The PDK used here is ASAP7 with modified .lib files: the timing, capacitance and power values were changed, while the .lef, .gds and wire RC files are unchanged. All results below are for the modified .lib, and differ from what the original PDK gives.

`src/rtl/spi_multi_slave_select.sv`:
```
// spi_multi_slave_select: drives one of NUM_SS active-low selects low for BaudRateDivisor_i*(frame_len_i+1) PCLK cycles.
// Latency: registered outputs; ss_o/tip_o change one PCLK after the accepted request edge.
// Backpressure: none. Requests outside a legal IDLE sample are dropped (1-deep hold in GUARD with SPI_SS_GUARD_EN).
module spi_multi_slave_select #(
  parameter int NUM_SS    = 4,
  parameter int SEL_W     = 2,
  parameter int BAUD_W    = 12,
  parameter int LEN_W     = 5,
  parameter int GUARD_CYC = 4
) (
  input  logic              PCLK,
  input  logic              PRESET,
  input  logic              mstr_i,
  input  logic              spiswai_i,
  input  logic [1:0]        spi_mode_i,
  input  logic              send_data_i,
  input  logic [BAUD_W-1:0] BaudRateDivisor_i,
  input  logic [LEN_W-1:0]  frame_len_i,
  input  logic [SEL_W-1:0]  ss_sel_i,
  output logic [NUM_SS-1:0] ss_o,
  output logic              tip_o,
  output logic              recieve_data_o
);

  // Product of divisor and bit count never overflows this width.
  localparam int TGT_W = BAUD_W + LEN_W;
  localparam logic [SEL_W:0]     SEL_LIM = (SEL_W+1)'(NUM_SS);
  localparam logic [NUM_SS-1:0]  SS_IDLE = '1;
  localparam logic [NUM_SS-1:0]  SS_ONE  = NUM_SS'(1);

`ifdef SPI_SS_GUARD_EN
  typedef enum logic [1:0] {IDLE = 2'd0, XFER = 2'd1, DONE = 2'd2, GUARD = 2'd3} state_t;
`else
  typedef enum logic [1:0] {IDLE = 2'd0, XFER = 2'd1, DONE = 2'd2} state_t;
`endif

  state_t            state_q, state_d;
  logic [SEL_W-1:0]  sel_q, sel_d;
  logic [TGT_W-1:0]  target_q, target_d;
  logic [TGT_W-1:0]  cnt_q, cnt_d;
  logic [NUM_SS-1:0] ss_q, ss_d;
  logic              tip_q, tip_d;
  logic              rcv_q, rcv_d;
  logic              active;
  logic              start_ok;
  logic              req;
`ifdef SPI_SS_GUARD_EN
  logic              pend_q, pend_d;
`endif

  // Block qualification: master mode, and either run mode or wait mode without stop-in-wait.
  always_comb begin
    active   = 1'b0;
    start_ok = 1'b0;
    active   = mstr_i & ((spi_mode_i == 2'b00) | ((spi_mode_i == 2'b01) & ~spiswai_i));
    start_ok = active & (BaudRateDivisor_i != '0) & ({1'b0, ss_sel_i} < SEL_LIM);
  end

  // Next-state and registered-output computation; the counter doubles as the guard timer.
  always_comb begin
    state_d  = state_q;
    sel_d    = sel_q;
    target_d = target_q;
    cnt_d    = cnt_q;
    ss_d     = SS_IDLE;
    tip_d    = 1'b0;
    rcv_d    = 1'b0;
    req      = send_data_i;
`ifdef SPI_SS_GUARD_EN
    pend_d   = pend_q;
    req      = send_data_i | pend_q;
`endif
    case (state_q)
      IDLE: begin
        cnt_d = '0;
`ifdef SPI_SS_GUARD_EN
        // A held request is either consumed here or dropped as illegal.
        pend_d = 1'b0;
`endif
        if (req && start_ok) begin
          state_d  = XFER;
          sel_d    = ss_sel_i;
          target_d = TGT_W'(BaudRateDivisor_i) * (TGT_W'(frame_len_i) + TGT_W'(1));
          ss_d     = ~(SS_ONE << ss_sel_i);
          tip_d    = 1'b1;
        end
      end
      XFER: begin
        if (!active) begin
          // Abort: drop the frame silently.
          state_d = IDLE;
          cnt_d   = '0;
        end else if (cnt_q == target_q - TGT_W'(1)) begin
          state_d = DONE;
          cnt_d   = '0;
          rcv_d   = 1'b1;
        end else begin
          cnt_d = cnt_q + TGT_W'(1);
          ss_d  = ~(SS_ONE << sel_q);
          tip_d = 1'b1;
        end
      end
      DONE: begin
        cnt_d = '0;
`ifdef SPI_SS_GUARD_EN
        state_d = GUARD;
`else
        state_d = IDLE;
`endif
      end
`ifdef SPI_SS_GUARD_EN
      GUARD: begin
        if (send_data_i) pend_d = 1'b1;
        if (cnt_q == TGT_W'(GUARD_CYC - 1)) begin
          state_d = IDLE;
          cnt_d   = '0;
        end else begin
          cnt_d = cnt_q + TGT_W'(1);
        end
      end
`endif
      default: begin
        state_d = IDLE;
        cnt_d   = '0;
      end
    endcase
`ifdef SPI_SS_GUARD_EN
    if (!active) pend_d = 1'b0;
`endif
  end

  // State and output registers with synchronous reset.
  always_ff @(posedge PCLK) begin
    if (PRESET) begin
      state_q  <= IDLE;
      sel_q    <= '0;
      target_q <= '0;
      cnt_q    <= '0;
      ss_q     <= SS_IDLE;
      tip_q    <= 1'b0;
      rcv_q    <= 1'b0;
`ifdef SPI_SS_GUARD_EN
      pend_q   <= 1'b0;
`endif
    end else begin
      state_q  <= state_d;
      sel_q    <= sel_d;
      target_q <= target_d;
      cnt_q    <= cnt_d;
      ss_q     <= ss_d;
      tip_q    <= tip_d;
      rcv_q    <= rcv_d;
`ifdef SPI_SS_GUARD_EN
      pend_q   <= pend_d;
`endif
    end
  end

  assign ss_o           = ss_q;
  assign tip_o          = tip_q;
  assign recieve_data_o = rcv_q;

endmodule

```
`config.mk`:
```
export PLATFORM = asap7
export DESIGN_NAME = spi_multi_slave_select
export DESIGN_NICKNAME = d
export VERILOG_FILES = /design/src/rtl/spi_multi_slave_select.sv
export SDC_FILE = /design/constraint.sdc
export NUM_CORES = 1
export LEC_CHECK = 0
export BC_NLDM_LIB_FILES = /design/modified/asap7sc7p5t_AO_RVT_FF_nldm_211120.lib /design/modified/asap7sc7p5t_INVBUF_RVT_FF_nldm_220122.lib /design/modified/asap7sc7p5t_OA_RVT_FF_nldm_211120.lib /design/modified/asap7sc7p5t_SIMPLE_RVT_FF_nldm_211120.lib /design/modified/asap7sc7p5t_SEQ_RVT_FF_nldm_220123.lib
export BUFFER_PORTS_ARGS = -buffer_cell BUFx4_ASAP7_75t_R
export CAP_MARGIN = 30
export CORE_AREA = 1 1 12.2 12.4
export CORNER = BC
export DETAILED_ROUTE_END_ITERATION = 6
export DIE_AREA = 0 0 13.2 13.4
export GPL_ROUTABILITY_DRIVEN = 0
export PLACE_DENSITY = 0.81
export SYNTH_ARGS = -nofsm -noshare
export SYNTH_HDL_FRONTEND = slang
export SYNTH_SLANG_ARGS = --single-unit
```
`constraint.sdc`:
```
# times in ps, capacitances in fF
create_clock -name PCLK -period 540 [get_ports PCLK]
set_input_delay 108 -clock PCLK [delete_from_list [all_inputs] [get_ports PCLK]]
set_output_delay 108 -clock PCLK [all_outputs]
set_load 10 [all_outputs]
```
`asap7_excerpts/config.mk`:
```
# From asap7/config.mk (excerpt)
# The design's config.mk overrides what is set with ?=.
export DONT_USE_CELLS          = *x1p*_ASAP7* *xp*_ASAP7*
export DONT_USE_CELLS          += SDF* ICG*
export IO_PLACER_H             ?= M4
export IO_PLACER_V             ?= M5
export MIN_ROUTING_LAYER       ?= M2
export MIN_CLK_ROUTING_LAYER   ?= M4
export MAX_ROUTING_LAYER       ?= M7
```
`asap7_excerpts/tech.lef`:
```
# From asap7/lef/asap7_tech_1x_201209.lef (excerpt)
LAYER M2
  TYPE ROUTING ;
  DIRECTION HORIZONTAL ;
  WIDTH 0.018 ;
  PITCH 0.045 0.036 ;
END M2
LAYER M3
  TYPE ROUTING ;
  DIRECTION VERTICAL ;
  PITCH 0.036 ;
  WIDTH 0.018 ;
END M3
LAYER M4
  TYPE ROUTING ;
  DIRECTION HORIZONTAL ;
  PITCH 0.048 ;
  WIDTH 0.024 ;
END M4
LAYER M5
  TYPE ROUTING ;
  DIRECTION VERTICAL ;
  PITCH 0.048 ;
  WIDTH 0.024 ;
END M5
LAYER M6
  TYPE ROUTING ;
  DIRECTION HORIZONTAL ;
  PITCH 0.064 ;
  WIDTH 0.032 ;
END M6
LAYER M7
  TYPE ROUTING ;
  DIRECTION VERTICAL ;
  PITCH 0.064 ;
  WIDTH 0.032 ;
  TYPE ROUTING ;
  DIRECTION VERTICAL ;
END M7
# From asap7/lef/asap7sc7p5t_28_R_1x_220121a.lef (excerpt)
SITE asap7sc7p5t
  CLASS CORE ;
  SIZE 0.054 BY 0.270 ;
END asap7sc7p5t
```
`asap7_excerpts/setRC.tcl`:
```
# From asap7/setRC.tcl (excerpt)
# kohm/um and fF/um, for estimates until the routed wires are extracted.
set_layer_rc -layer M2 -resistance 4.62311E-02 -capacitance 1.84542E-01
set_layer_rc -layer M3 -resistance 3.63251E-02 -capacitance 1.53955E-01
set_layer_rc -layer M4 -resistance 2.03083E-02 -capacitance 1.89434E-01
set_layer_rc -layer M5 -resistance 1.93005E-02 -capacitance 1.71593E-01
set_layer_rc -layer M6 -resistance 1.18619E-02 -capacitance 1.76146E-01
set_layer_rc -layer M7 -resistance 1.25311E-02 -capacitance 1.47030E-01
set_wire_rc -signal -resistance 3.23151E-02 -capacitance 1.73323E-01
set_wire_rc -clock -resistance 5.13971E-02 -capacitance 1.44549E-01
```
`asap7_excerpts/modified/cells.lib`:
```
/* modified .lib: these are not the original PDK's values */
/* Excerpt of the modified library that the flow read. Cells: for some kinds of gate, the type with
   the most total area after synthesis of run 1. Some cells of the worst setup path after synthesis
   of run 1 are included. Some of that path's arcs have their delay table, with only the index
   points near the path's slews and loads. Of an arc's conditions, only those that set its delay on
   the path are kept. The other tables are samples, cut to their first index points. All files have
   the units and conditions of the first. Everything else is left out. */
/* /design/modified/asap7sc7p5t_AO_RVT_FF_nldm_211120.lib (modified) */
library (asap7sc7p5t_AO_RVT_FF_nldm_211120) {
  delay_model : table_lookup;
  capacitive_load_unit (1,ff);
  leakage_power_unit : "1pW";
  time_unit : "1ps";
  voltage_unit : "1V";
  nom_voltage : 0.77;
  lu_table_template (delay_template_7x7_x1) {
    variable_1 : input_net_transition;
    variable_2 : total_output_net_capacitance;
  }
  cell (AO21x1_ASAP7_75t_R) {
    area : 0.08748;
    leakage_power () {
      value : 155.829;
    }
    pin (Y) {
      direction : output;
      function : "(A1 * A2) + (B)";
    }
    pin (A1) {
      direction : input;
      capacitance : 0.657208;
    }
    pin (A2) {
      direction : input;
      capacitance : 0.672223;
    }
    pin (B) {
      direction : input;
      capacitance : 0.672531;
    }
  }
  cell (AOI211x1_ASAP7_75t_R) {
    area : 0.17496;
    pin (Y) {
      direction : output;
      function : "(!A1 * !B * !C) + (!A2 * !B * !C)";
      timing () {
        related_pin : "C";
        timing_sense : negative_unate;
        timing_type : combinational;
        when : "(!A1 * A2 * !B)";
        cell_rise (delay_template_7x7_x1) {
          index_1 ("20, 40");
          index_2 ("0.72, 1.44");
          values ( \
            "10.1628, 12.8595", \
            "12.8067, 16.2189" \
          );
        }
      }
    }
    pin (A1) {
      direction : input;
      capacitance : 0.970716;
    }
    pin (A2) {
      direction : input;
      capacitance : 1.05682;
    }
    pin (B) {
      direction : input;
      capacitance : 1.03358;
    }
    pin (C) {
      direction : input;
      capacitance : 1.12326;
    }
  }
}
/* /design/modified/asap7sc7p5t_INVBUF_RVT_FF_nldm_220122.lib (modified) */
library (asap7sc7p5t_INVBUF_RVT_FF_nldm_211120) {
  lu_table_template (delay_template_7x7_x1) {
    variable_1 : input_net_transition;
    variable_2 : total_output_net_capacitance;
  }
  cell (BUFx2_ASAP7_75t_R) {
    area : 0.0729;
    leakage_power () {
      value : 178.306;
    }
    pin (Y) {
      direction : output;
      function : "A";
      timing () {
        related_pin : "A";
        timing_sense : positive_unate;
        timing_type : combinational;
        cell_fall (delay_template_7x7_x1) {
          index_1 ("5, 10, 20");
          index_2 ("5.76, 11.52");
          values ( \
            "24.6647, 33.481", \
            "26.7098, 35.5234", \
            "30.6937, 39.4538" \
          );
        }
      }
    }
    pin (A) {
      direction : input;
      capacitance : 0.588583;
    }
  }
  cell (INVx1_ASAP7_75t_R) {
    area : 0.04374;
    leakage_power () {
      value : 35.5517;
    }
    pin (Y) {
      direction : output;
      function : "!A";
      timing () {
        related_pin : "A";
        timing_sense : negative_unate;
        timing_type : combinational;
        cell_rise (delay_template_7x7_x1) {
          index_1 ("10, 20, 40, 80");
          index_2 ("1.44, 2.88, 5.76");
          values ( \
            "7.54427, 10.8259, 17.3615", \
            "9.93696, 13.8239, 20.363", \
            "13.2321, 18.439, 26.3234", \
            "17.8796, 24.8205, 35.4348" \
          );
        }
      }
    }
    pin (A) {
      direction : input;
      capacitance : 0.704227;
    }
  }
}
/* /design/modified/asap7sc7p5t_OA_RVT_FF_nldm_211120.lib (modified) */
library (asap7sc7p5t_OA_RVT_FF_nldm_211120) {
  lu_table_template (delay_template_7x7_x1) {
    variable_1 : input_net_transition;
    variable_2 : total_output_net_capacitance;
  }
  cell (OA211x2_ASAP7_75t_R) {
    area : 0.11664;
    leakage_power () {
      value : 139.535;
    }
    pin (Y) {
      direction : output;
      function : "(A1 * B * C) + (A2 * B * C)";
      timing () {
        related_pin : "A1";
        timing_sense : positive_unate;
        timing_type : combinational;
        cell_rise (delay_template_7x7_x1) {
          index_1 ("5, 10, 20");
          index_2 ("1.44, 2.88, 5.76");
          values ( \
            "25.1667, 28.9166, 35.1099", \
            "27.0123, 30.6378, 36.8609", \
            "30.5657, 34.2792, 40.4789" \
          );
        }
      }
    }
    pin (A1) {
      direction : input;
      capacitance : 0.633164;
    }
    pin (A2) {
      direction : input;
      capacitance : 0.66739;
    }
    pin (B) {
      direction : input;
      capacitance : 0.51131;
    }
    pin (C) {
      direction : input;
      capacitance : 0.523295;
    }
  }
}
/* /design/modified/asap7sc7p5t_SIMPLE_RVT_FF_nldm_211120.lib (modified) */
library (asap7sc7p5t_SIMPLE_RVT_FF_nldm_250407) {
  lu_table_template (delay_template_7x7) {
    variable_1 : input_net_transition;
    variable_2 : total_output_net_capacitance;
  }
  power_lut_template (power_template_7x7) {
    variable_1 : input_transition_time;
    variable_2 : total_output_net_capacitance;
  }
  cell (AND2x2_ASAP7_75t_R) {
    area : 0.08748;
    cell_leakage_power : 90.4756;
    leakage_power () {
      value : 90.4756;
    }
    pin (Y) {
      direction : output;
      function : "(A * B)";
      timing () {
        related_pin : "B";
        timing_sense : positive_unate;
        timing_type : combinational;
        cell_fall (delay_template_7x7) {
          index_1 ("20, 40, 80");
          index_2 ("1.44, 2.88, 5.76");
          values ( \
            "18.0188, 20.1578, 23.8449", \
            "22.6364, 24.9107, 28.6908", \
            "29.1648, 31.6156, 35.5927" \
          );
        }
      }
    }
    pin (A) {
      direction : input;
      capacitance : 0.605114;
    }
    pin (B) {
      direction : input;
      capacitance : 0.617402;
    }
  }
  cell (FAx1_ASAP7_75t_R) {
    area : 0.20412;
    cell_leakage_power : 199.239;
    leakage_power () {
      value : 199.239;
    }
    pin (CON) {
      direction : output;
      function : "(!A * !B) + (!A * !CI) + (!B * !CI)";
      timing () {
        related_pin : "CI";
        timing_sense : negative_unate;
        timing_type : combinational;
        when : "(A * !B)";
        cell_fall (delay_template_7x7) {
          index_1 ("10, 20, 40");
          index_2 ("0.72, 1.44, 2.88");
          values ( \
            "9.57772, 11.9369, 16.5396", \
            "11.8158, 14.2495, 18.8648", \
            "14.8277, 18.0359, 23.4607" \
          );
        }
      }
      internal_power () {
        related_pin : "CI";
        rise_power (power_template_7x7) {
          index_1 ("5, 10, 20");
          index_2 ("0.72, 1.44");
          values ( \
            "0.513054, 0.516588", \
            "0.505504, 0.511045", \
            "0.493624, 0.501706" \
          );
        }
      }
    }
    pin (SN) {
      direction : output;
      function : "(A * B * !CI) + (A * !B * CI) + (!A * B * CI) + (!A * !B * !CI)";
    }
    pin (A) {
      direction : input;
      capacitance : 2.12501;
    }
    pin (B) {
      direction : input;
      capacitance : 2.33166;
    }
    pin (CI) {
      direction : input;
      capacitance : 1.71734;
    }
  }
  cell (NAND2x1_ASAP7_75t_R) {
    area : 0.08748;
    cell_leakage_power : 114.646;
    leakage_power () {
      value : 114.646;
    }
    pin (Y) {
      direction : output;
      function : "(!A) + (!B)";
      timing () {
        related_pin : "B";
        timing_sense : negative_unate;
        timing_type : combinational;
        cell_rise (delay_template_7x7) {
          index_1 ("20, 40");
          index_2 ("0.72, 1.44, 2.88");
          values ( \
            "8.13742, 10.4004, 13.9845", \
            "10.7971, 13.7619, 18.4671" \
          );
        }
      }
    }
    pin (A) {
      direction : input;
      capacitance : 1.2732;
    }
    pin (B) {
      direction : input;
      capacitance : 1.27505;
    }
  }
  cell (NOR2x1_ASAP7_75t_R) {
    area : 0.08748;
    cell_leakage_power : 50.9189;
    leakage_power () {
      value : 50.9189;
    }
    pin (Y) {
      direction : output;
      function : "(!A * !B)";
      timing () {
        related_pin : "A";
        timing_sense : negative_unate;
        timing_type : combinational;
        cell_rise (delay_template_7x7) {
          index_1 ("5, 10");
          index_2 ("0.72, 1.44, 2.88");
          values ( \
            "4.94239, 6.31843, 9.00979", \
            "5.83015, 7.25011, 9.95494" \
          );
        }
      }
    }
    pin (A) {
      direction : input;
      capacitance : 1.15481;
    }
    pin (B) {
      direction : input;
      capacitance : 1.17044;
    }
  }
  cell (OR3x1_ASAP7_75t_R) {
    area : 0.08748;
    cell_leakage_power : 82.2716;
    leakage_power () {
      value : 82.2716;
    }
    pin (Y) {
      direction : output;
      function : "(A) + (B) + (C)";
      timing () {
        related_pin : "B";
        timing_sense : positive_unate;
        timing_type : combinational;
        cell_fall (delay_template_7x7) {
          index_1 ("10, 20");
          index_2 ("1.44, 2.88, 5.76");
          values ( \
            "21.9193, 26.0023, 33.1028", \
            "24.0293, 28.121, 35.2216" \
          );
        }
      }
    }
    pin (A) {
      direction : input;
      capacitance : 0.62101;
    }
    pin (B) {
      direction : input;
      capacitance : 0.582528;
    }
    pin (C) {
      direction : input;
      capacitance : 0.613955;
    }
  }
  cell (XNOR2x2_ASAP7_75t_R) {
    area : 0.16038;
    cell_leakage_power : 226.917;
    leakage_power () {
      value : 226.917;
    }
    pin (Y) {
      direction : output;
      function : "(A * B) + (!A * !B)";
      timing () {
        related_pin : "B";
        timing_sense : negative_unate;
        timing_type : combinational;
        when : "!A";
        cell_fall (delay_template_7x7) {
          index_1 ("10, 20");
          index_2 ("1.44, 2.88");
          values ( \
            "30.1393, 33.1691", \
            "32.3744, 35.4057" \
          );
        }
      }
      internal_power () {
        related_pin : "B";
        rise_power (power_template_7x7) {
          index_1 ("5, 10, 20");
          index_2 ("1.44, 2.88");
          values ( \
            "1.34532, 1.36655", \
            "1.33247, 1.35243", \
            "1.32468, 1.34504" \
          );
        }
      }
    }
    pin (A) {
      direction : input;
      capacitance : 1.158;
    }
    pin (B) {
      direction : input;
      capacitance : 1.08534;
    }
  }
}
/* /design/modified/asap7sc7p5t_SEQ_RVT_FF_nldm_220123.lib (modified) */
library (asap7sc7p5t_SEQ_RVT_FF_nldm_220123) {
  lu_table_template (delay_template_7x7) {
    variable_1 : input_net_transition;
    variable_2 : total_output_net_capacitance;
  }
  power_lut_template (passive_power_template_7x1) {
    variable_1 : input_transition_time;
  }
  cell (DFFHQNx1_ASAP7_75t_R) {
    area : 0.2916;
    leakage_power () {
      value : 206.456;
    }
    pin (QN) {
      direction : output;
      function : "IQN";
      timing () {
        related_pin : "CLK";
        timing_sense : non_unate;
        timing_type : rising_edge;
        cell_rise (delay_template_7x7) {
          index_1 ("5, 10");
          index_2 ("0.72, 1.44, 2.88");
          values ( \
            "30.3794, 33.3776, 38.2796", \
            "31.795, 34.7574, 39.665" \
          );
        }
      }
    }
    pin (CLK) {
      direction : input;
      capacitance : 0.631632;
      internal_power () {
        when : "(!D * !QN)";
        fall_power (passive_power_template_7x1) {
          index_1 ("5, 10, 20");
          values ( \
            "1.11681, 1.10779, 1.09977" \
          );
        }
      }
    }
    pin (D) {
      direction : input;
      capacitance : 0.751833;
    }
    ff (IQN,IQNN) {
      clocked_on : "CLK";
      next_state : "!D";
    }
  }
}
```
# results with the modified .lib
### Word level (Yosys, flattened, before mapping)

Cells that the tools add are included.

| storage, ports and cells | value |
|---|---|
| register bits after elaboration | 44 |
| input bits | 26 |
| output and inout bits | 6 |
| logic and storage cells | 48 |

| operators by class | value |
|---|---|
| add/sub/neg operators | 3 |
| multipliers | 1 |
| equal/unequal tests | 5 |
| shift-type cells | 2 |
| multiplexer cells | 13 |
| bitwise logic cells | 9 |
| reduce and logical (&&, ||, !) cells | 8 |

Operators with widths:

| operator | number |
|---|---|
| $add A17 B1 Y17 const B | 1 |
| $eq A17 B17 Y1 | 1 |
| $mul A12 B6 Y17 | 1 |
| $sub A17 B1 Y17 const B | 1 |
| $mux W4 | 3 |
| $reduce_bool A12 Y1 | 1 |
| $not A4 Y4 | 2 |
| $pmux W4 S2 | 1 |
| $shl A1 B2 Y4 const A | 2 |
| $add A5 B1 Y6 const B | 1 |
| $mux W2 | 3 |
| $eq A2 B1 Y1 const B | 2 |
| $logic_not A2 Y1 | 2 |
| $mux W1 | 4 |
| $pmux W2 S2 | 1 |
| $reduce_and A2 Y1 | 2 |
| $reduce_or A4 Y1 | 1 |
| $and A1 B1 Y1 | 3 |
| $ne A3 B3 Y1 const B | 1 |
| $not A1 Y1 | 3 |
| $reduce_or A3 Y1 | 1 |
| $ne A2 B2 Y1 const B | 1 |
| $pmux W1 S2 | 1 |
| $logic_and A1 B1 Y1 | 1 |
| $or A1 B1 Y1 | 1 |

### Depth between registers and ports, before layout

Gate-level depths: netlist of run 1.

| depth | value |
|---|---|
| depth in word-level cells | 8 |
| mapped depth | 21 |
| gate-level depth less buffers | 21 |

### Worst setup path before layout of run 1

OpenSTA, ideal clock, no wires.

| timing | value |
|---|---|
| kind | input -> register |
| start | input frame_len_i[1] |
| end | register target_q[16] |
| library setup time | 13.7 ps |
| data arrival time | 591.1 ps |
| required time | 526.3 ps |
| setup slack | -64.8 ps |
| cell stages on the path | 21 |
| buffers on the path | 2 |
| cells stage by stage | BUFx2 -> NAND2x1 -> XNOR2x2 -> BUFx2 -> AND2x2 -> FAx1 -> XOR2x2 -> FAx1 -> INVx1 -> FAx1 -> INVx1 -> FAx1 -> MAJx2 -> OA221x2 -> OR3x1 -> OA211x2 -> OA222x2 -> OR3x1 -> AOI211x1 -> OR2x2 -> OA211x2 |

| between the ends | value |
|---|---|
| cells in the longest elaborated chain, start to end | 2 |

Ends and longest elaborated chain:

| what | RTL line | text |
|---|---|---|
| start: declaration | 18 | `input logic [LEN_W-1:0] frame_len_i,` |
| $add A5 B1 Y6 | 83 | `target_d = TGT_W'(BaudRateDivisor_i) * (TGT_W'(frame_len_i) + TGT_W'(1));` |
| $mul A12 B6 Y17 | 83 |  |
| end signal: assignment | 148 | `target_q <= target_d;` |
| end: declaration | 39 | `logic [TGT_W-1:0] target_q, target_d;` |

Every way passes these cells.
A chain may end at the register's enable or synchronous reset.

### Final worst setup path of run 1

| timing | value |
|---|---|
| start | input frame_len_i[0] |
| end | register target_q[16] |

The elaborated chain is that of the path after synthesis.

### The excerpt's cells in the synthesized netlist of run 1

Cells by type:

| cell type | number | area of all instances (um^2) |
|---|---|---|
| DFFHQNx1 | 44 | 12.830 |
| XNOR2x2 | 46 | 7.377 |
| FAx1 | 29 | 5.919 |
| NAND2x1 | 47 | 4.112 |
| AND2x2 | 46 | 4.024 |
| INVx1 | 75 | 3.280 |
| OA211x2 | 23 | 2.683 |
| BUFx2 | 31 | 2.260 |
| OR3x1 | 23 | 2.012 |
| AO21x1 | 17 | 1.487 |
| NOR2x1 | 7 | 0.612 |
| AOI211x1 | 2 | 0.350 |
| types not in the excerpt (32) | 178 | 21.943 |
| all cells | 568 | 68.890 |

### Cell delays on the worst setup path before layout of run 1

OpenSTA, ideal clock, no wires.

| launch | value |
|---|---|
| kind | input -> register |
| input arrival | 108.0 ps |

Arcs:

| cell type | arc | transitions | input slew (ps) | load (fF) | arc delay (ps) |
|---|---|---|---|---|---|
| BUFx2 | A -> Y | fall -> fall | 0.0 | 10.09 | 29.2 |
| NAND2x1 | B -> Y | fall -> rise | 35.2 | 1.09 | 11.6 |
| XNOR2x2 | B -> Y | rise -> fall | 13.2 | 1.86 | 31.8 |
| BUFx2 | A -> Y | fall -> fall | 11.8 | 6.23 | 28.1 |
| AND2x2 | B -> Y | fall -> fall | 23.4 | 1.72 | 19.2 |
| FAx1 | CI -> SN | fall -> fall | 8.0 | 2.22 | 35.4 |
| XOR2x2 | A -> Y | fall -> rise | 29.4 | 2.33 | 36.2 |
| FAx1 | B -> SN | rise -> fall | 14.0 | 0.70 | 21.8 |
| INVx1 | A -> Y | fall -> rise | 15.8 | 2.33 | 11.2 |
| FAx1 | B -> CON | rise -> fall | 15.1 | 2.00 | 15.7 |
| INVx1 | A -> Y | fall -> rise | 22.5 | 1.72 | 11.1 |
| FAx1 | CI -> CON | rise -> fall | 13.7 | 2.37 | 15.8 |
| MAJx2 | B -> Y | fall -> fall | 25.0 | 2.28 | 21.3 |
| OA221x2 | B2 -> Y | fall -> fall | 9.2 | 0.58 | 29.0 |
| OR3x1 | B -> Y | fall -> fall | 10.9 | 1.66 | 22.7 |
| OA211x2 | B -> Y | fall -> fall | 12.6 | 1.25 | 35.9 |
| OA222x2 | C1 -> Y | fall -> fall | 14.0 | 0.58 | 31.0 |
| OR3x1 | B -> Y | fall -> fall | 11.2 | 3.59 | 28.0 |
| AOI211x1 | C -> Y | fall -> rise | 21.4 | 0.53 | 9.6 |
| OR2x2 | A -> Y | rise -> rise | 12.7 | 0.63 | 14.7 |
| OA211x2 | A1 -> Y | rise -> rise | 5.5 | 0.75 | 23.6 |

| at the end point | value |
|---|---|
| data arrival time | 591.1 ps |
| required time | 526.3 ps |
| setup slack | -64.8 ps |

# results with the modified .lib
==> qor.csv, run 1 <==
stage,metric,value,unit
run,max-cap violations,0,
synthesis,largest family of logic cells by synthesized area,simple AND/OR/NAND/NOR gates,
setup_path,Worst Setup End Kind,register,
synthesis,XOR/XNOR Fraction of Synth Area,0.149,
floorplanning,# rows,41,
placement,Placed Cells,694,
synthesis,Ys Warns,1,
grt,number of global-route vias before repair,4636,
clocking,clock latency on the worst-skew pair,56,ps
sta,Tightest Pin Transition,95.9,ps
floorplanning,Starting Density,0.559,
floorplanning,Core Box Area,123,um2
placement,I/O Buffers,31,
synthesis,Synth cell types,44,
route,Detail Route Antenna Nets,0,
setup_path,Worst Path Required,587,ps
finish,ratio of cells with drive above 1 in the final layout,0.467,
synthesis,adder-cell area share of the yosys netlist,0.107,
worst_hold_path,hold path cells,1,
sta,Final setup viols,0,
floorplanning,Die Wd,13.2,um
route,drt first pass iters,4,
sta,maximum clock frequency,1920,MHz
sta,RSZ-0062 raised after global routing,false,
grt,pin count of the biggest net entering global routing,22,
clocking,# Post-CTS Setup Buffers,0,
sta,Final Slew Violations,0,
setup_path,nature of the critical path startpoint,input port,
setup_path,R2R depth,9,
sta,Slew headroom,0.700,
finish,Final #Nets,674,
synthesis,Simple-Gate Fraction of Synth Area,0.296,
synthesis,Mapped Nets,623,
sta,final critical-path required period,522,ps
sta,skew final,3.07,ps
floorplanning,DIE HEIGHT,13.4,um
worst_hold_path,hold path start,cnt_q[16]$_SDFF_PP0_,
clocking,clk buf depth,2,
setup_path,crit path launch,frame_len_i[0],
finish,Fillers,623,
pwr,overall power,0.000706,W
setup_path,"Arr. time, crit path",569,ps
grt,grt total ovfl,0,
setup_path,CP Class,in2reg,
synthesis,Post-Synthesis Cells,568,
route,Routed Wire Length,1120,um
finish,# diodes,0,
setup_path,highest net fanout along the worst path,8,
finish,Layout area overhead,11.3,%
clocking,clock transition at the registers of the reported paths,24,ps
route,number of DRC markers in iteration 0,121,
sta,Hold WS,40.7,ps
clocking,CTS tree,built,
clocking,CTS Root Cell,BUFx4,
sta,fraction of the cycle the final worst path needs,0.966,
pwr,Max VDD drop,5.53,mV
route,wire length per cell,1.59,um
setup_path,worst path cell trace,"BUFx4, AND3x1, XOR2x2, BUFx3, NAND2x1, XNOR2x2, FAx1, INVx1, FAx1, BUFx3, OR2x2, AND3x1, OR3x1, OA211x2, OA222x2, OR3x1, AOI211x1, OR2x2, OA211x2",
clocking,Resized cells post-CTS,0,
sta,final hold violations,0,
clocking,clock sinks,44,
pwr,power per cell area,9210,nW/um2
placement,detailed placement HPWL,953,um
finish,Layout Cells excl Fill,701,
synthesis,Yosys reg bits,44,
synthesis,post-synthesis sequential area ratio,0.186,
synthesis,ys flop type,DFFHQNx1,
setup_path,CP max stage cell,FAx1,
synthesis,post-synthesis compound-gate area fraction,0.168,
floorplanning,Boundary Pins,32,
setup_path,CP peak stage delay,55,ps
floorplanning,Die ar.,177,um2
clocking,CTS H-tree depth,2,
clocking,Num CTS Buffers,5,
synthesis,Synth async-reset ratio,0,
grt,first-pass GRT wire length,1930,um
clocking,cts hold-fix bufs,0,
pwr,P_leak,78.5,nW
finish,final core occ,0.623,
worst_hold_path,HP Class,reg2reg,
route,via density per instance,6.64,
synthesis,Post-Synthesis Cell Area,68.9,um2
grt,GRT Overall Usage,0.0791,
setup_path,worst r2r src,target_q[2]$_SDFFE_PP0P_,
status,status,finished clean,
synthesis,"Avg Cell Area, Syn",0.121,um2
route,Vias,4653,
route,Remaining DRCs,0,
-- registers in the layout, summed over array words and instances (netlist names) --
signal / cells
recieve_data_o: 1
tip_o: 1
target_q: 17
ss_o: 4
state_q: 2
sel_q: 2
cnt_q: 17
-- placed cells by master (no fill, tap or decap), drive strengths merged --
master | synthesis | routed
AND4 | 6 | 6
AO21 | 17 | 17
INV | 75 | 75
AOI211 | 2 | 2
OAI21 | 7 | 7
AOI21 | 4 | 4
OR3 | 25 | 25
OAI22 | 2 | 2
XOR2 | 17 | 17
AO32 | 6 | 6
XNOR2 | 47 | 47
BUF | 37 | 88
OA211 | 23 | 23
OA22 | 2 | 2
NAND2 | 47 | 47
NAND3 | 1 | 1
AO221 | 7 | 7
OA221 | 2 | 2
FA | 29 | 29
AO22 | 7 | 7
AO222 | 1 | 1
OA31 | 1 | 1
AND5 | 6 | 6
OA222 | 1 | 1
OR5 | 6 | 6
AND2 | 49 | 49
NOR2 | 7 | 7
MAJ | 11 | 11
AND3 | 42 | 42
OR4 | 4 | 4
DFFHQN | 44 | 44
OR2 | 18 | 18
OA21 | 15 | 15
-- routing by layer --
| layer | share of wire | global-route usage | wire length, um |
|---|---|---|---|
| M2 | 0.37 | 0.163 | 417 |
| M5 | 0.018 | 0.0169 | 20 |
| M4 | 0.050 | 0.0156 | 56 |
| M6 | 0 | 0 | 0 |
| M7 | 0 | 0 | 0 |
| M3 | 0.56 | 0.184 | 621 |
-- cell families after synthesis --
family	Yosys count
AOI/OAI and AO/OA	97
xor gates and xnor gates	64
adders and majority gates	40
buffers and inverters	112
DFF	44
and+or+nand+nor	211
-- cell usage after synthesis (3+ instances only) --
cell type,n,area [um2]
NOR2x1,7,0.612
BUFx2,31,2.26
AO21x1,17,1.49
AO22x1,7,0.919
AND4x2,4,0.467
AND2x2,46,4.02
XNOR2x2,46,7.38
AOI21x1,4,0.467
AND2x4,3,0.437
AND3x1,35,3.06
OR5x1,6,0.700
OR3x1,23,2.01
INVx1,75,3.28
DFFHQNx1,44,12.8
FAx1,29,5.92
OA211x2,23,2.68
AND3x4,7,1.43
NAND2x1,47,4.11
BUFx6f,3,0.437
OAI21x1,7,0.816
AO32x1,6,0.700
AND5x1,5,0.583
OR2x2,17,1.49
OR4x1,4,0.408
MAJx2,11,1.44
OA21x2,15,1.53
AO221x1,7,1.02
XOR2x2,17,2.73
-- worst paths after layout --
kind,endpoint,slack (ps)
min reg2reg,cnt_q[16]$_SDFF_PP0_,41
max reg2reg,cnt_q[16]$_SDFF_PP0_,207
max,target_q[16]$_SDFFE_PP0P_,18
min,cnt_q[16]$_SDFF_PP0_,41
-- area by class of cell --
cell class	instances	area, um2	share of cell area
sequential	44	12.8	0.167
clock buffer	7	0.802	0.0105
multi-input combinational	412	49.7	0.648
inverter	75	3.28	0.0428
timing repair buffer	81	7.65	0.0998
tap	82	2.39	0.0312
-- per-stage QoR --
stage          cell area [um2]  setup TNS, ps  worst slack, ps
2_1_floorplan             69.6          -53.3            -32.0
3_3_place_gp              75.9          -81.1            -35.3
3_5_place_dp              75.9           -107            -41.1
4_1_cts                   76.7              0             20.2
5_1_grt                   76.7              0             5.66
6_report                  76.7              0             18.2
-- critical path, delay by kind of cell --
kind,cells,cell delay [ps]
XOR/XNOR,2,69
AO/OA/AOI/OAI,4,103
AND/OR/NAND/NOR,7,123
adder cells (fa/ha/maj),2,77
buffers and inverters,4,87
-- power by group --
part	switching, W	total, W	internal [W]
logic	0.000174	0.000425	0.000251
clock network	0.0000434	0.0000825	0.0000391
registers	0.00000507	0.000199	0.000194
(Power assumes the default switching activity.)
==> run 2, diff against run 1 <==
--- a/config.mk
+++ b/config.mk
@@ -8,12 +8,12 @@
 export BC_NLDM_LIB_FILES = /design/modified/asap7sc7p5t_AO_RVT_FF_nldm_211120.lib /design/modified/asap7sc7p5t_INVBUF_RVT_FF_nldm_220122.lib /design/modified/asap7sc7p5t_OA_RVT_FF_nldm_211120.lib /design/modified/asap7sc7p5t_SIMPLE_RVT_FF_nldm_211120.lib /design/modified/asap7sc7p5t_SEQ_RVT_FF_nldm_220123.lib
 export BUFFER_PORTS_ARGS = -buffer_cell BUFx4_ASAP7_75t_R
 export CAP_MARGIN = 30
-export CORE_AREA = 1 1 12.2 12.4
+export CORE_AREA = 1 1 11.9 12.1
 export CORNER = BC
 export DETAILED_ROUTE_END_ITERATION = 6
-export DIE_AREA = 0 0 13.2 13.4
+export DIE_AREA = 0 0 12.9 13.1
 export GPL_ROUTABILITY_DRIVEN = 0
-export PLACE_DENSITY = 0.81
+export PLACE_DENSITY = 0.91
 export SYNTH_ARGS = -nofsm -noshare
 export SYNTH_HDL_FRONTEND = slang
 export SYNTH_SLANG_ARGS = --single-unit
==> constraint.sdc (replaced) <==
# times in ps, capacitances in fF
create_clock -name PCLK -period 535 [get_ports PCLK]
set_input_delay 107 -clock PCLK [delete_from_list [all_inputs] [get_ports PCLK]]
set_output_delay 107 -clock PCLK [all_outputs]
set_load 10 [all_outputs]
# results with the modified .lib
==> run 2 against run 1 <==
- combinational power is 2% higher
- non-clock buffer count is 1 higher
- largest power group unchanged
- wire length is 1.3% higher
- first-iteration DRC count is 6.6% higher
- worst hold slack worse by 0.089 ps
- design area is 0.27% lower
- highest routed layer unchanged
- power is 0.26% higher
==> qor.csv, run 2 (same netlist as run 1, synthesis figures left out) <==
stage,metric,value,unit
floorplanning,Starting Density,0.588,
grt,number of global-route vias before repair,4763,
worst_hold_path,HP Class,reg2reg,
sta,maximum clock frequency,1920,MHz
pwr,power per cell area,9260,nW/um2
route,Detail Route Antenna Nets,0,
placement,I/O Buffers,31,
route,wire length per cell,1.61,um
pwr,Max VDD drop,4.09,mV
grt,GRT Overall Usage,0.0864,
route,Remaining DRCs,0,
setup_path,nature of the critical path startpoint,input port,
setup_path,CP Class,in2reg,
floorplanning,Boundary Pins,32,
pwr,Power Internal,0.000481,W
route,Routed Wire Length,1130,um
route,drt first pass iters,4,
pwr,register share of total power,0.284,
finish,most frequent cells in the layout,"INVx1, BUFx3, NAND2x1, XNOR2x2, AND2x2",
setup_path,Worst Setup End Kind,register,
clocking,clock transition at the registers of the reported paths,24,ps
sta,RSZ-0062 raised after global routing,false,
finish,ratio of cells with drive above 1 in the final layout,0.468,
floorplanning,Die Wd,12.9,um
sta,Final setup viols,0,
finish,Final #Nets,675,
clocking,cts hold-fix bufs,0,
pwr,combinational power share,0.610,
worst_hold_path,hold path cells,1,
placement,Placed Cells,693,
finish,"commonest non-fill, non-tap cell in the layout",INVx1,
grt,grt total ovfl,0,
sta,final critical-path required period,521,ps
pwr,P_leak,78.0,nW
clocking,# Post-CTS Setup Buffers,0,
route,number of DRC markers in iteration 0,129,
clocking,clock sinks,44,
run,max-cap violations,0,
setup_path,Worst Path Required,582,ps
sta,final hold violations,0,
sta,Slew headroom,0.694,
clocking,CTS tree,built,
route,Vias,4771,
floorplanning,Core Box Area,117,um2
finish,# diodes,0,
setup_path,R2R depth,8,
clocking,CTS H-tree depth,2,
clocking,Num CTS Buffers,5,
floorplanning,# rows,40,
floorplanning,Die ar.,169,um2
finish,Layout area overhead,11.0,%
finish,Fillers,581,
pwr,power share of the clock group,0.106,
placement,detailed placement HPWL,958,um
floorplanning,DIE HEIGHT,13.1,um
sta,skew final,3.67,ps
route,via density per instance,6.82,
clocking,CTS Root Cell,BUFx4,
setup_path,highest net fanout along the worst path,9,
finish,Layout Cells excl Fill,700,
clocking,clk buf depth,2,
grt,pin count of the biggest net entering global routing,22,
status,status,finished clean,
clocking,Resized cells post-CTS,0,
sta,Tightest Pin Transition,98.0,ps
clocking,clock latency on the worst-skew pair,57,ps
pwr,Sw Share,0.320,
pwr,Net Switching,0.000227,W
finish,final core occ,0.652,
grt,first-pass GRT wire length,1990,um
sta,Final Slew Violations,0,
setup_path,"Arr. time, crit path",568,ps
sta,fraction of the cycle the final worst path needs,0.974,
[run 2: through the flow]
stage                     total power (W)  cell area, um2  worst slack [ps]  setup TNS (ps)  hold slack [ps]
after floorplan                  0.000571            69.6             -36.0           -61.3             37.2
after global routing             0.000727            76.5              1.39               0             43.0
final                            0.000708            76.5              14.1               0             40.7
after CTS                        0.000709            76.5              14.6               0             40.9
after global placement           0.000632            75.8             -34.9           -73.0             38.8
after detailed placement         0.000641            75.8             -47.1            -117             40.0
[run 2: layout make-up]
type | instances | area [um2] | share of cell area
clock buffer | 6 | 0.612 | 0.00801
clock inverter | 1 | 0.0729 | 0.000953
inverter | 75 | 3.28 | 0.0429
multi-input combinational | 412 | 49.7 | 0.650
sequential | 44 | 12.8 | 0.168
tap | 80 | 2.33 | 0.0305
timing repair buffer | 82 | 7.63 | 0.0997
[run 2: final timing paths]
kind / startpoint / end / slack (ps)
worst max register to register: target_q[2]$_SDFFE_PP0P_ / cnt_q[2]$_SDFF_PP0_ / 201
worst max-delay path: frame_len_i[0] / target_q[16]$_SDFFE_PP0P_ / 14
worst min register to register: cnt_q[16]$_SDFF_PP0_ / cnt_q[16]$_SDFF_PP0_ / 41
worst min-delay path: cnt_q[16]$_SDFF_PP0_ / cnt_q[16]$_SDFF_PP0_ / 41
[run 2: per-layer routing]
layer  up-vias  global-route usage  wire (um)
M6           0                   0          0
M5           0              0.0169         20
M2        2651               0.176        404
M4          21              0.0175         62
M3         158               0.204        643
M7           -                   0          0
M1        1941                   -          -
[run 2: worst max-delay path, stage by stage]
cell	delay [ps]
BUFx4	26
BUFx3	27
INVx1	22
AND2x2	21
FAx1	34
XOR2x2	39
FAx1	23
INVx1	11
FAx1	13
INVx1	12
FAx1	15
MAJx2	19
OA221x2	29
OR3x1	21
OA211x2	38
OA222x2	31
OR3x1	28
AOI21x1	10
OR2x2	15
OA211x2	23
[run 2: power by group through the flow]
stage	clock network, W	logic [W]	registers (W)
5_1_grt	0.0000783	0.000448	0.000201
3_3_place_gp	0	0.000424	0.000209
2_1_floorplan	0	0.000364	0.000207
6_report	0.0000752	0.000432	0.000201
3_5_place_dp	0	0.000432	0.000209
4_1_cts	0.0000754	0.000433	0.000201
==> run 3, diff against run 2 <==
--- a/config.mk
+++ b/config.mk
@@ -13,7 +13,7 @@
 export DETAILED_ROUTE_END_ITERATION = 6
 export DIE_AREA = 0 0 12.9 13.1
 export GPL_ROUTABILITY_DRIVEN = 0
-export PLACE_DENSITY = 0.91
+export PLACE_DENSITY = 0.84
 export SYNTH_ARGS = -nofsm -noshare
 export SYNTH_HDL_FRONTEND = slang
 export SYNTH_SLANG_ARGS = --single-unit
# results with the modified .lib
==> run 3 against run 2 <==
- global-route usage shrank 0.064 points
- maximum frequency grew 0.89%
- worst hold slack lost 0.51 ps
- power grew 0.96%
- setup slack gained 4.6 ps
- first-iteration DRC count shrank 29%
- final cell count is the same
- via count grew 1.1%
- critical endpoint unchanged
==> qor.csv, run 3 (same netlist as run 1, synthesis figures left out) <==
stage,metric,value,unit
finish,"commonest non-fill, non-tap cell in the layout",INVx1,
status,status,finished clean,
clocking,CTS Root Cell,BUFx4,
setup_path,Worst Setup End Kind,register,
route,Detail Route Antenna Nets,0,
pwr,Max VDD drop,4.35,mV
setup_path,highest net fanout along the worst path,8,
worst_hold_path,HP Class,reg2reg,
route,number of DRC markers in iteration 0,91,
floorplanning,# rows,40,
finish,final core occ,0.655,
grt,grt total ovfl,0,
finish,# diodes,0,
finish,Layout Cells excl Fill,700,
sta,RSZ-0062 raised after global routing,false,
sta,Final Slew Violations,0,
floorplanning,Die Wd,12.9,um
clocking,clock transition at the registers of the reported paths,24,ps
sta,final hold violations,0,
sta,Slew headroom,0.682,
placement,detailed placement HPWL,940,um
run,max-cap violations,0,
clocking,clk buf depth,2,
sta,skew final,3.27,ps
sta,fraction of the cycle the final worst path needs,0.965,
finish,most frequent cells in the layout,"INVx1, BUFx3, NAND2x1, XNOR2x2, AND2x2",
pwr,P_leak,78.7,nW
grt,pin count of the biggest net entering global routing,23,
clocking,CTS tree,built,
route,Vias,4822,
grt,GRT Overall Usage,0.0857,
sta,Hold WS,40.1,ps
route,wire length per cell,1.60,um
setup_path,CP Class,in2reg,
finish,Final #Nets,675,
clocking,clock latency on the worst-skew pair,56,ps
clocking,# Post-CTS Setup Buffers,0,
grt,first-pass GRT wire length,1990,um
setup_path,nature of the critical path startpoint,input port,
sta,Final setup viols,0,
sta,maximum clock frequency,1940,MHz
placement,Placed Cells,693,
finish,ratio of cells with drive above 1 in the final layout,0.468,
floorplanning,DIE HEIGHT,13.1,um
route,Routed Wire Length,1120,um
pwr,power per cell area,9320,nW/um2
finish,Layout area overhead,11.4,%
clocking,CTS H-tree depth,2,
route,drt first pass iters,4,
placement,I/O Buffers,31,
sta,final critical-path required period,516,ps
floorplanning,Core Box Area,117,um2
clocking,Num CTS Buffers,5,
floorplanning,Boundary Pins,32,
route,via density per instance,6.89,
clocking,clock sinks,44,
setup_path,Worst Path Required,582,ps
sta,Tightest Pin Transition,102,ps
floorplanning,Die ar.,169,um2
grt,number of global-route vias before repair,4650,
floorplanning,Starting Density,0.588,
setup_path,"Arr. time, crit path",563,ps
clocking,cts hold-fix bufs,0,
route,Remaining DRCs,0,
clocking,Resized cells post-CTS,0,
-- run 3: final cells by class --
cell class / count / area [um2]
Tap cell: 80 / 2.33
Multi-Input combinational cell: 412 / 49.7
Inverter: 75 / 3.28
Fill cell: 594 / 40.5
Sequential cell: 44 / 12.8
Clock buffer: 7 / 0.802
Timing Repair Buffer: 82 / 7.80
-- run 3: final timing paths --
kind,startpoint,to,slack [ps],depth (start not counted)
setup / recovery,frame_len_i[0],target_q[16]$_SDFFE_PP0P_,19,19
hold / removal,cnt_q[16]$_SDFF_PP0_,cnt_q[16]$_SDFF_PP0_,40,1
setup reg to reg,target_q[2]$_SDFFE_PP0P_,cnt_q[16]$_SDFF_PP0_,200,9
hold reg to reg,cnt_q[16]$_SDFF_PP0_,cnt_q[16]$_SDFF_PP0_,40,1
-- run 3: worst max-delay path, stage by stage --
cell,delay (ps)
BUFx4,25
AND3x1,23
XOR2x2,34
BUFx6f,22
NAND2x1,7
XNOR2x2,33
FAx1,21
INVx1,11
FAx1,57
BUFx3,25
OR2x2,17
AND3x1,12
OR3x1,22
OA211x2,38
OA222x2,31
OR3x1,27
AOI211x1,10
OR2x2,14
OA211x2,23
-- run 3: per-stage QoR --
stage,area (um2),setup TNS (ps),setup slack [ps],total power (W)
final,76.8,0,18.7,0.000715
after global routing,76.8,0,5.82,0.000736
after CTS,76.8,0,19.6,0.000717
after detailed placement,76.0,-127,-40.6,0.000640
after global placement,76.0,-106,-36.7,0.000633
after floorplan,69.6,-61.3,-36.0,0.000571
-- run 3: power breakdown --
group           total, W  switching (W)  internal (W)
clock network  0.0000834      0.0000439     0.0000394
logic           0.000431       0.000177      0.000254
registers       0.000201     0.00000514      0.000196
total           0.000715       0.000226      0.000489
-- run 3: layer usage --
| layer | routed length [um] | vias to the layer above | GRT usage |
|---|---|---|---|
| M7 | 0 | - | 0 |
| M6 | 0 | 0 | 0 |
| M5 | 24 | 0 | 0.0171 |
| M4 | 67 | 23 | 0.0163 |
| M3 | 628 | 187 | 0.194 |
| M2 | 402 | 2672 | 0.186 |
| M1 | - | 1940 | - |
